File: config.mk
export PLATFORM = asap7
export DESIGN_NAME = seq_share_ctrl
export DESIGN_NICKNAME = d
export VERILOG_FILES = /design/src/rtl/seq_share_pkg.sv /design/src/rtl/seq_core.sv /design/src/rtl/seq_share_ctrl.sv
export SDC_FILE = /design/constraint.sdc
export NUM_CORES = 1
export LEC_CHECK = 0
export BUFFER_PORTS_ARGS = -buffer_cell BUFx2_ASAP7_75t_R
export CAP_MARGIN = 20
export CORE_MARGIN = 0.5
export CORE_UTILIZATION = 30
export CORNER = BC
export CTS_CLUSTER_DIAMETER = 50
export DETAILED_ROUTE_END_ITERATION = 10
export PLACE_DENSITY_LB_ADDON = 0.25
export SYNTH_ARGS = -nofsm -noshare
export SYNTH_HDL_FRONTEND = slang
export SYNTH_SLANG_ARGS = --single-unit
File: constraint.sdc
# times in ps, capacitances in fF
create_clock -name clk -period 500 [get_ports clk]
set_input_delay 100 -clock clk [delete_from_list [all_inputs] [get_ports clk]]
set_output_delay 100 -clock clk [all_outputs]
set_load 2 [all_outputs]
File: src/rtl/seq_share_pkg.sv
// Shared types and the sequence-generator next-state rule for seq_share_ctrl.
// The core and the controller both use seq_next so the step rule lives in one place.
package seq_share_pkg;

  localparam int SEQ_W = 3;
  localparam logic [SEQ_W-1:0] SEQ_INIT = 3'b000;

  typedef enum logic [1:0] {
    IDLE = 2'd0,
    RUN  = 2'd1,
    RESP = 2'd2
  } ctrl_state_t;

  // State vector is {S0,S1,S2}, S0 in the MSB.
  function automatic logic [SEQ_W-1:0] seq_next(input logic [SEQ_W-1:0] s);
    logic s0, s1, s2;
    s0 = s[2];
    s1 = s[1];
    s2 = s[0];
    return {~(s1 | s2), s0 | s2, ~(s0 ^ ~s1)};
  endfunction

  function automatic logic seq_y(input logic [SEQ_W-1:0] s);
    return s[2] & s[1];
  endfunction

endpackage

File: src/rtl/seq_core.sv
// Three-flop sequence generator: async reset, sync clear, step on en, holds otherwise.
// y_next is the y output of the state the next enabled step will produce.
module seq_core
  import seq_share_pkg::*;
(
  input  logic             clk,
  input  logic             reset,
  input  logic             clr,
  input  logic             en,
  output logic [SEQ_W-1:0] state,
  output logic             y_next
);

  always_ff @(posedge clk or posedge reset) begin
    if (reset) begin
      state <= SEQ_INIT;
    end else if (clr) begin
      state <= SEQ_INIT;
    end else if (en) begin
      state <= seq_next(state);
    end
  end

  assign y_next = seq_y(seq_next(state));

endmodule

File: src/rtl/seq_share_ctrl.sv
// Round-robin shares one seq_core among N_REQ requesters: clear, step K times, count y=1 steps.
// Accept in cycle T gives rsp_valid at T+K+1; response holds until rsp_ready, no grants while busy.
module seq_share_ctrl
  import seq_share_pkg::*;
#(
  parameter  int N_REQ  = 4,
  parameter  int STEP_W = 8,
  localparam int ID_W   = $clog2(N_REQ)
) (
  input  logic                    clk,
  input  logic                    reset,
  input  logic [N_REQ-1:0]        req_valid,
  input  logic [N_REQ*STEP_W-1:0] req_steps,
  output logic [N_REQ-1:0]        req_ready,
  output logic                    rsp_valid,
  input  logic                    rsp_ready,
  output logic [ID_W-1:0]         rsp_id,
  output logic [SEQ_W-1:0]        rsp_state,
  output logic [STEP_W-1:0]       rsp_ycount,
  output logic                    busy
);

  ctrl_state_t       state;
  logic [ID_W-1:0]   rr_ptr;
  logic [ID_W-1:0]   id_q;
  logic [STEP_W-1:0] remaining;
  logic [STEP_W-1:0] ycount;

  logic [ID_W-1:0]   hi_idx, lo_idx, gnt_idx;
  logic              hi_any, lo_any, gnt_any;
  logic [STEP_W-1:0] k_sel;
  logic              accept;
  logic [SEQ_W-1:0]  core_state;
  logic              core_y_next;

  // Lowest valid index above the pointer wins; otherwise wrap to the lowest valid index.
  always_comb begin
    hi_idx = '0;
    hi_any = 1'b0;
    lo_idx = '0;
    lo_any = 1'b0;
    for (int i = N_REQ - 1; i >= 0; i--) begin
      if (req_valid[i]) begin
        lo_idx = ID_W'(i);
        lo_any = 1'b1;
        if (i > int'(rr_ptr)) begin
          hi_idx = ID_W'(i);
          hi_any = 1'b1;
        end
      end
    end
    gnt_any = lo_any;
    gnt_idx = hi_any ? hi_idx : lo_idx;
  end

  always_comb begin
    k_sel = '0;
    for (int i = 0; i < N_REQ; i++) begin
      if (gnt_idx == ID_W'(i)) begin
        k_sel = req_steps[i*STEP_W +: STEP_W];
      end
    end
  end

  assign accept = (state == IDLE) && gnt_any;

  always_comb begin
    req_ready = '0;
    for (int i = 0; i < N_REQ; i++) begin
      req_ready[i] = accept && !reset && (gnt_idx == ID_W'(i));
    end
  end

  seq_core u_core (
    .clk    (clk),
    .reset  (reset),
    .clr    (accept),
    .en     (state == RUN),
    .state  (core_state),
    .y_next (core_y_next)
  );

  always_ff @(posedge clk or posedge reset) begin
    if (reset) begin
      state     <= IDLE;
      rr_ptr    <= ID_W'(N_REQ - 1);
      id_q      <= '0;
      remaining <= '0;
      ycount    <= '0;
    end else begin
      case (state)
        IDLE: begin
          if (gnt_any) begin
            id_q      <= gnt_idx;
            remaining <= k_sel;
            ycount    <= '0;
            state     <= (k_sel != '0) ? RUN : RESP;
          end
        end
        RUN: begin
          remaining <= remaining - STEP_W'(1);
          ycount    <= ycount + STEP_W'(core_y_next);
          if (remaining == STEP_W'(1)) begin
            state <= RESP;
          end
        end
        RESP: begin
          if (rsp_ready) begin
            rr_ptr <= id_q;
            state  <= IDLE;
          end
        end
        default: state <= IDLE;
      endcase
    end
  end

  assign rsp_valid  = (state == RESP);
  assign busy       = (state != IDLE);
  assign rsp_id     = id_q;
  assign rsp_state  = core_state;
  assign rsp_ycount = ycount;

endmodule
==> results of run 1 <==
==> flip-flops by register name, indices dropped and copies added, names as in the netlist <==
register,cells
rr_ptr,2
state,2
remaining,8
rsp_id,2
rsp_ycount,8
u_core.state,3
==> area by class of cell <==
class                           instances  area share, %
Multi-Input combinational cell        144           43.4
Tie cell                               25           3.37
Clock buffer                            4          0.898
Inverter                               30           4.04
Tap cell                               68           6.10
Timing Repair Buffer                   58           13.1
Sequential cell                        25           29.2
==> routing by layer <==
metal	GRT usage, %	share of wire (%)
M3	11.7	44
M4	2.47	10
M6	0	0
M2	18.0	44
M5	1.53	1.3
M7	0	0
==> worst paths after layout <==
path,startpoint,to,depth (start not counted)
max,req_valid[2],req_ready[0],7
min,rsp_ycount[7],rsp_ycount[7],1
max reg2reg,rr_ptr[1],state[1],8
min reg2reg,rsp_ycount[7],rsp_ycount[7],1
max in group asynchronous,reset,rr_ptr[1],3
min in group asynchronous,reset,rsp_id[0],3
==> cells by family after synthesis <==
kind of cell              after synthesis  synth area share, %
and+or+nand+nor                        97                 34.5
AOI/OAI and AO/OA                      45                 19.1
buffers and inverters                  40                 8.06
DFF                                    25                 36.9
xor gates and xnor gates                2                 1.25
other                                   1                0.170
==> report_power, final <==
| part | internal [mW] | switching (mW) | total, mW |
|---|---|---|---|
| Sequential | 0.0472 | 0.000711 | 0.0479 |
| Combinational | 0.0163 | 0.0189 | 0.0352 |
| Clock | 0.0108 | 0.0230 | 0.0338 |
| Total | 0.0743 | 0.0426 | 0.117 |
==> synthesized netlist by cell type <==
| cell | count | area (sq um) |
|---|---|---|
| AOI221x1 | 1 | 0.204 |
| OA21x2 | 6 | 0.612 |
| BUFx3 | 2 | 0.175 |
| DFFASRHQNx1 | 25 | 9.48 |
| AND2x2 | 8 | 0.700 |
| NAND2x1 | 11 | 0.962 |
| OR5x1 | 1 | 0.117 |
| OA211x2 | 2 | 0.233 |
| INVx1 | 30 | 1.31 |
| TIEHIx1 | 1 | 0.0437 |
| BUFx2 | 8 | 0.583 |
| AND4x1 | 6 | 0.612 |
| OAI21x1 | 6 | 0.700 |
| OR4x1 | 12 | 1.22 |
| XNOR2x2 | 2 | 0.321 |
| AO221x1 | 4 | 0.583 |
| AO32x1 | 3 | 0.350 |
| OR2x2 | 1 | 0.0875 |
| NOR2x1 | 5 | 0.437 |
| OR3x1 | 12 | 1.05 |
| AND3x1 | 40 | 3.50 |
| AOI21x1 | 2 | 0.233 |
| NAND3x1 | 1 | 0.160 |
| AO21x1 | 17 | 1.49 |
| AO21x2 | 2 | 0.204 |
| AOI211x1 | 1 | 0.175 |
| AO22x1 | 1 | 0.131 |
==> results.json, run 1 <==
{
  "status": "completed",
  "ctsHoldBuffers": 0,
  "holdWs_ps": 47.1,
  "wl_m4_microns": 55,
  "fin_area_sq_um": 32.5,
  "drc": 0,
  "wl_m2_microns": 243,
  "finalHoldViolCount": 0,
  "syn_avg_cell_area_sq_um": 0.122,
  "rows": 34,
  "max_stage_delay_ps": 55,
  "placedCellCount": 350,
  "die_area_sq_um": 105,
  "syn_area_sq_um": 25.7,
  "placement.cell_area_sq_um": 32.2,
  "die_w_microns": 10.3,
  "yosys_warnings": 1,
  "slowest_stage": "AO221x1",
  "finalCritPeriodShare_pct": 71.9,
  "maxCapViolCount": 0,
  "power_mw": 0.117,
  "cts_sinks": 25,
  "leakagePower_nw": 18.1,
  "worstPathMaxFanout": 20,
  "clk_pin_slew_ps": 30,
  "drive_gt1_share_pct": 29.0,
  "routed_wl_microns": 547,
  "path_buf_inv": 4,
  "dr_wl_m3_microns": 241,
  "dp_slack_ps": 142,
  "finalClockSkew_ps": 3.52,
  "synth_seq_cells": 25,
  "post-cts-setup-buffers": 0,
  "wire_per_inst_microns": 1.55,
  "antenna_cells": 0,
  "grt_use_total_pct": 6.85,
  "ctsResizeCount": 0,
  "grt_pass1_vias": 2008,
  "p_per_area_nw_per_um2": 3600,
  "htreeDepth": 1,
  "fill_cells": 470,
  "areaGrowthSynthToFinish_pct": 26.5,
  "fmax_mhz": 2780,
  "vias": 2187,
  "cts_tree": "built",
  "crit_family": "compound AO/OA/AOI/OAI gates",
  "finalSetupViolCount": 0,
  "start_util_pct": 30.5,
  "relSlewSlack_pct": 61.4,
  "worstPathCellList": "BUFx2 -> INVx1 -> AO22x1 -> AO221x1 -> OR4x1 -> INVx1 -> BUFx2",
  "numCtsBuffers": 3,
  "grt_max_degree": 26,
  "crit_required_ps": 400,
  "synthCells": 210,
  "clock_latency_ps": 37,
  "cp_data_arrival_time_ps": 259,
  "port_buffers": 57,
  "post-route-util_pct": 38.5,
  "tightestPinTransition_ps": 123,
  "clock_path_buffers": 2,
  "rrSetupSlack_ps": 214,
  "drt_iter0_drc": 51,
  "core_area_sq_um": 84.3,
  "io_pins": 58,
  "final_cells": 354,
  "gp_congestion": 0.527,
  "final_cell_mix": "61 x BUFx2, 40 x AND3x1, 30 x INVx1, 25 x DFFASRHQNx1, 25 x TIEHIx1",
  "synth-seq-area-share_pct": 36.9,
  "regArea_sq_um": 9.48,
  "crit_type": "input port to primary output",
  "hold_path_class": "flip-flop to flip-flop",
  "fin_crit_ps": 359,
  "rsz0062_at_grt": "false",
  "first_pass_iters": 4,
  "cp-start-kind": "input port",
  "final_common_cell": "BUFx2",
  "ys_types": 27,
  "die_h_microns": 10.3,
  "slew_viol_final": 0,
  "overflow": 0,
  "irDropWorstVdd_v": 0.000844,
  "dp_hpwl_microns": 416,
  "ant_nets": 0,
  "setup_tns_ps": 0,
  "grt_pass1_wl_microns": 918,
  "multi_input_area_sq_um": 14.1,
  "final.setup.worst_slack_ps": 141,
  "clockRootBuffer": "BUFx2",
  "final_nets": 326,
  "end_kind": "primary output",
  "viasPerCell": 6.18
}
Power figures use the tool's default switching activity.
==> run 2, diff against run 1 <==
==> constraint.sdc (replaced) <==
# times in ps, capacitances in fF
create_clock -name clk -period 350 [get_ports clk]
set_input_delay 70 -clock clk [delete_from_list [all_inputs] [get_ports clk]]
set_output_delay 70 -clock clk [all_outputs]
set_load 2 [all_outputs]
==> results.json, run 2 (synthesized netlist as in run 1, its figures left out) <==
{
  "routed_wl_microns": 546,
  "power_mw": 0.167,
  "post-cts-setup-buffers": 0,
  "vias": 2180,
  "die_h_microns": 10.3,
  "viasPerCell": 6.11,
  "finalSetupViolCount": 0,
  "grt_use_total_pct": 6.76,
  "crit_type": "flip-flop to primary output",
  "drc": 0,
  "port_buffers": 57,
  "die_w_microns": 10.3,
  "finalClockSkew_ps": 3.20,
  "cts_sinks": 25,
  "ctsHoldBuffers": 0,
  "fin_crit_ps": 325,
  "first_pass_iters": 3,
  "fmax_mhz": 3070,
  "finalHoldViolCount": 0,
  "placedCellCount": 353,
  "slew_viol_final": 0,
  "setup_tns_ps": 0,
  "cts_tree": "built",
  "final_cells": 357,
  "final_nets": 329,
  "rsz0062_at_grt": "false",
  "clock_latency_ps": 37,
  "drive_gt1_share_pct": 29.8,
  "tightestPinTransition_ps": 94.4,
  "core_area_sq_um": 84.3,
  "rows": 34,
  "crit_required_ps": 280,
  "finalCritPeriodShare_pct": 93.0,
  "overflow": 0,
  "clockRootBuffer": "BUFx2",
  "ctsResizeCount": 0,
  "worstPathMaxFanout": 20,
  "grt_pass1_wl_microns": 912,
  "cp_data_arrival_time_ps": 255,
  "final_common_cell": "BUFx2",
  "gp_congestion": 0.546,
  "drt_iter0_drc": 46,
  "maxCapViolCount": 0,
  "leakagePower_nw": 18.5,
  "die_area_sq_um": 105,
  "start_util_pct": 30.5,
  "status": "completed",
  "irDropWorstVdd_v": 0.00105,
  "clock_path_buffers": 2,
  "final_cell_mix": "61 x BUFx2, 40 x AND3x1, 30 x INVx1, 25 x DFFASRHQNx1, 25 x TIEHIx1",
  "dp_hpwl_microns": 420,
  "ant_nets": 0,
  "antenna_cells": 0,
  "relSlewSlack_pct": 70.5,
  "wire_per_inst_microns": 1.53,
  "p_per_area_nw_per_um2": 5090,
  "clk_pin_slew_ps": 31,
  "htreeDepth": 1,
  "areaGrowthSynthToFinish_pct": 27.5,
  "grt_pass1_vias": 2052,
  "grt_max_degree": 26,
  "hold_path_class": "flip-flop to flip-flop",
  "cp-start-kind": "flip-flop",
  "numCtsBuffers": 3,
  "end_kind": "primary output",
  "io_pins": 58
}
[run 2: cell types whose count changed in the layout (fill, tap and decap cells not counted)]
cell / delta
BUFx3: +3
[run 2: worst max-delay path, stage by stage, from the launching register on]
cell and delay, ps:
DFFASRHQNx1 62, AND2x2 24, AO21x1 18, AO221x1 53, OR4x1 35, INVx1 7, BUFx2 15
[run 2: path summary, 6_finish.rpt]
check | end | slack, ps | depth (start not counted) | from
setup / recovery | req_ready[0] | 25 | 6 | rr_ptr[1]
hold / removal | rsp_ycount[7] | 46 | 1 | rsp_ycount[7]
max in group asynchronous | rr_ptr[1] | 255 | 3 | reset
min in group asynchronous | rsp_id[0] | 57 | 3 | reset
setup reg to reg | state[1] | 67 | 8 | rr_ptr[1]
hold reg to reg | rsp_ycount[7] | 46 | 1 | rsp_ycount[7]
[run 2: power by group]
| part | switching [mW] | internal (mW) | leakage (nW) | total, mW |
|---|---|---|---|---|
| Sequential | 0.000990 | 0.0675 | 2.70 | 0.0685 |
| Clock | 0.0325 | 0.0154 | 0.174 | 0.0479 |
| Combinational | 0.0268 | 0.0236 | 15.6 | 0.0504 |
| Total | 0.0602 | 0.106 | 18.5 | 0.167 |
[run 2: final cells by class]
type / instances / area [sq um]
multi-input combinational: 144 / 14.1
tie: 25 / 1.09
clock buffer: 4 / 0.292
tap: 68 / 1.98
timing repair buffer: 61 / 4.51
sequential: 25 / 9.48
inverter: 30 / 1.31
fill: 448 / 51.5
[run 2: per-layer routing]
layer	track usage, %	vias to the layer above	share of wire [%]	wire length [microns]
M1	-	878	-	-
M2	16.5	1154	42	227
M3	12.1	135	44	242
M4	3.07	13	12	66
M5	1.53	0	1.6	9
M6	0	0	0	0
M7	0	-	0	0
[run 2: through the flow]
| stage | cell area [sq um] | worst slack [ps] | util, % | hold slack (ps) |
|---|---|---|---|---|
| floorplan | 26.7 | 87.5 | - | 44.0 |
| global placement | 32.5 | 52.5 | 38.5 | 46.1 |
| detailed placement | 32.5 | 51.6 | 38.5 | 45.7 |
| CTS | 32.7 | 24.7 | 38.9 | 47.0 |
| global route | 32.7 | 15.6 | 38.9 | 49.3 |
| finish | 32.7 | 24.6 | 38.9 | 46.4 |
==> run 3, diff against run 2 <==
==> constraint.sdc (replaced) <==
# times in ps, capacitances in fF
create_clock -name clk -period 350 [get_ports clk]
set_input_delay 70 -clock clk [delete_from_list [all_inputs] [get_ports clk]]
set_output_delay 70 -clock clk [all_outputs]
set_load 10 [all_outputs]
==> results.json, run 3 (synthesized netlist as in run 1, its figures left out) <==
{
  "pwr-share-comb_pct": 30.7,
  "first_pass_iters": 3,
  "rows": 34,
  "viasPerCell": 6.01,
  "die_w_microns": 10.3,
  "grt_pass1_vias": 2083,
  "drc": 0,
  "drive_gt1_share_pct": 30.0,
  "vias": 2150,
  "finalSetupViolCount": 0,
  "regArea_sq_um": 9.48,
  "power.share.sequential_pct": 40.7,
  "antenna_cells": 0,
  "slew_viol_final": 0,
  "switching_share_pct": 36.4,
  "ctsResizeCount": 0,
  "core_area_sq_um": 84.3,
  "finalHoldViolCount": 0,
  "end_kind": "primary output",
  "crit_required_ps": 280,
  "worstPathMaxFanout": 20,
  "port_buffers": 57,
  "cts_tree": "built",
  "clock_latency_ps": 37,
  "switchingPower_mw": 0.0611,
  "cp-start-kind": "flip-flop",
  "fmax_mhz": 3120,
  "placedCellCount": 354,
  "gp_congestion": 0.532,
  "crit_type": "flip-flop to primary output",
  "finalCritPeriodShare_pct": 91.5,
  "rsz0062_at_grt": "false",
  "grt_max_degree": 26,
  "p_clk_share_pct": 28.6,
  "finalClockSkew_ps": 3.03,
  "wire_per_inst_microns": 1.53,
  "fin_crit_ps": 320,
  "cts_sinks": 25,
  "final_cell_mix": "61 x BUFx2, 40 x AND3x1, 30 x INVx1, 25 x DFFASRHQNx1, 25 x TIEHIx1",
  "relSlewSlack_pct": 69.7,
  "grt_use_total_pct": 6.66,
  "fill_cells": 474,
  "internal_power_mw": 0.107,
  "die_h_microns": 10.3,
  "ctsHoldBuffers": 0,
  "die_area_sq_um": 105,
  "setup_tns_ps": 0,
  "start_util_pct": 30.5,
  "final_nets": 330,
  "final_common_cell": "BUFx2",
  "dp_hpwl_microns": 420,
  "maxCapViolCount": 0,
  "post-cts-setup-buffers": 0,
  "tightestPinTransition_ps": 97.1,
  "leakagePower_nw": 18.5,
  "htreeDepth": 1,
  "grt_pass1_wl_microns": 896,
  "status": "completed",
  "routed_wl_microns": 548,
  "cp_data_arrival_time_ps": 250,
  "overflow": 0,
  "hold_path_class": "flip-flop to flip-flop",
  "p_per_area_nw_per_um2": 5120,
  "areaGrowthSynthToFinish_pct": 27.9,
  "clock_path_buffers": 2,
  "multi_input_area_sq_um": 14.1,
  "drt_iter0_drc": 54,
  "irDropWorstVdd_v": 0.00107,
  "ant_nets": 0,
  "final_cells": 358,
  "clk_pin_slew_ps": 31,
  "io_pins": 58,
  "numCtsBuffers": 3,
  "clockRootBuffer": "BUFx2"
}
[run 3: cell types whose count changed in the layout (fill, tap and decap cells not counted)]
cell | previous run | this run
BUFx3 | 4 | 5
[run 3: routing by layer]
| metal | track usage, % | vias to the layer above | wire length [microns] |
|---|---|---|---|
| M7 | 0 | - | 0 |
| M6 | 0 | 0 | 0 |
| M5 | 1.49 | 0 | 7 |
| M4 | 2.51 | 12 | 62 |
| M3 | 12.1 | 119 | 233 |
| M2 | 16.5 | 1139 | 244 |
| M1 | - | 880 | - |
[run 3: area by class of cell]
class / instances / share of cell area [%]
clock buffer: 4 / 0.888
inverter: 30 / 4.00
multi-input combinational: 144 / 42.9
sequential: 25 / 28.9
tap: 68 / 6.04
tie: 25 / 3.33
timing repair buffer: 62 / 14.0
[run 3: power groups by stage]
stage                     combinational [mW]  clock (mW)  sequential (mW)
after floorplan                       0.0384           0           0.0705
after global placement                0.0513           0           0.0707
after detailed placement              0.0515           0           0.0707
after CTS                             0.0516      0.0491           0.0685
after global routing                  0.0543      0.0517           0.0686
final                                 0.0516      0.0481           0.0685
[run 3: through the flow]
step	utilization, %	instance area, sq um	hold WS, ps	power, mW	worst slack (ps)
after global placement	38.6	32.5	46.0	0.122	56.2
after detailed placement	38.6	32.5	46.1	0.122	55.5
after CTS	39.0	32.8	47.4	0.169	28.3
after floorplan	-	26.7	44.0	0.109	76.1
final	39.0	32.8	47.1	0.168	29.7
after global routing	39.0	32.8	49.1	0.175	18.8
[run 3: final timing paths]
kind                                    start  slack [ps]  cells after the start       endpoint
max in group asynchronous               reset         252                      3      rr_ptr[0]
worst max register to register      rr_ptr[1]          81                      9       state[1]
worst min-delay path            rsp_ycount[7]          47                      1  rsp_ycount[7]
min in group asynchronous               reset          60                      3   remaining[5]
worst min register to register  rsp_ycount[7]          47                      1  rsp_ycount[7]
worst max-delay path                rr_ptr[1]          30                      7   req_ready[0]
[run 3: worst max-delay path, stage by stage, from the launching register on]
cell and delay (ps):
DFFASRHQNx1 62, AND2x2 24, AO21x1 18, AO221x1 21
BUFx3 23, OR4x1 29, INVx1 7, BUFx2 25
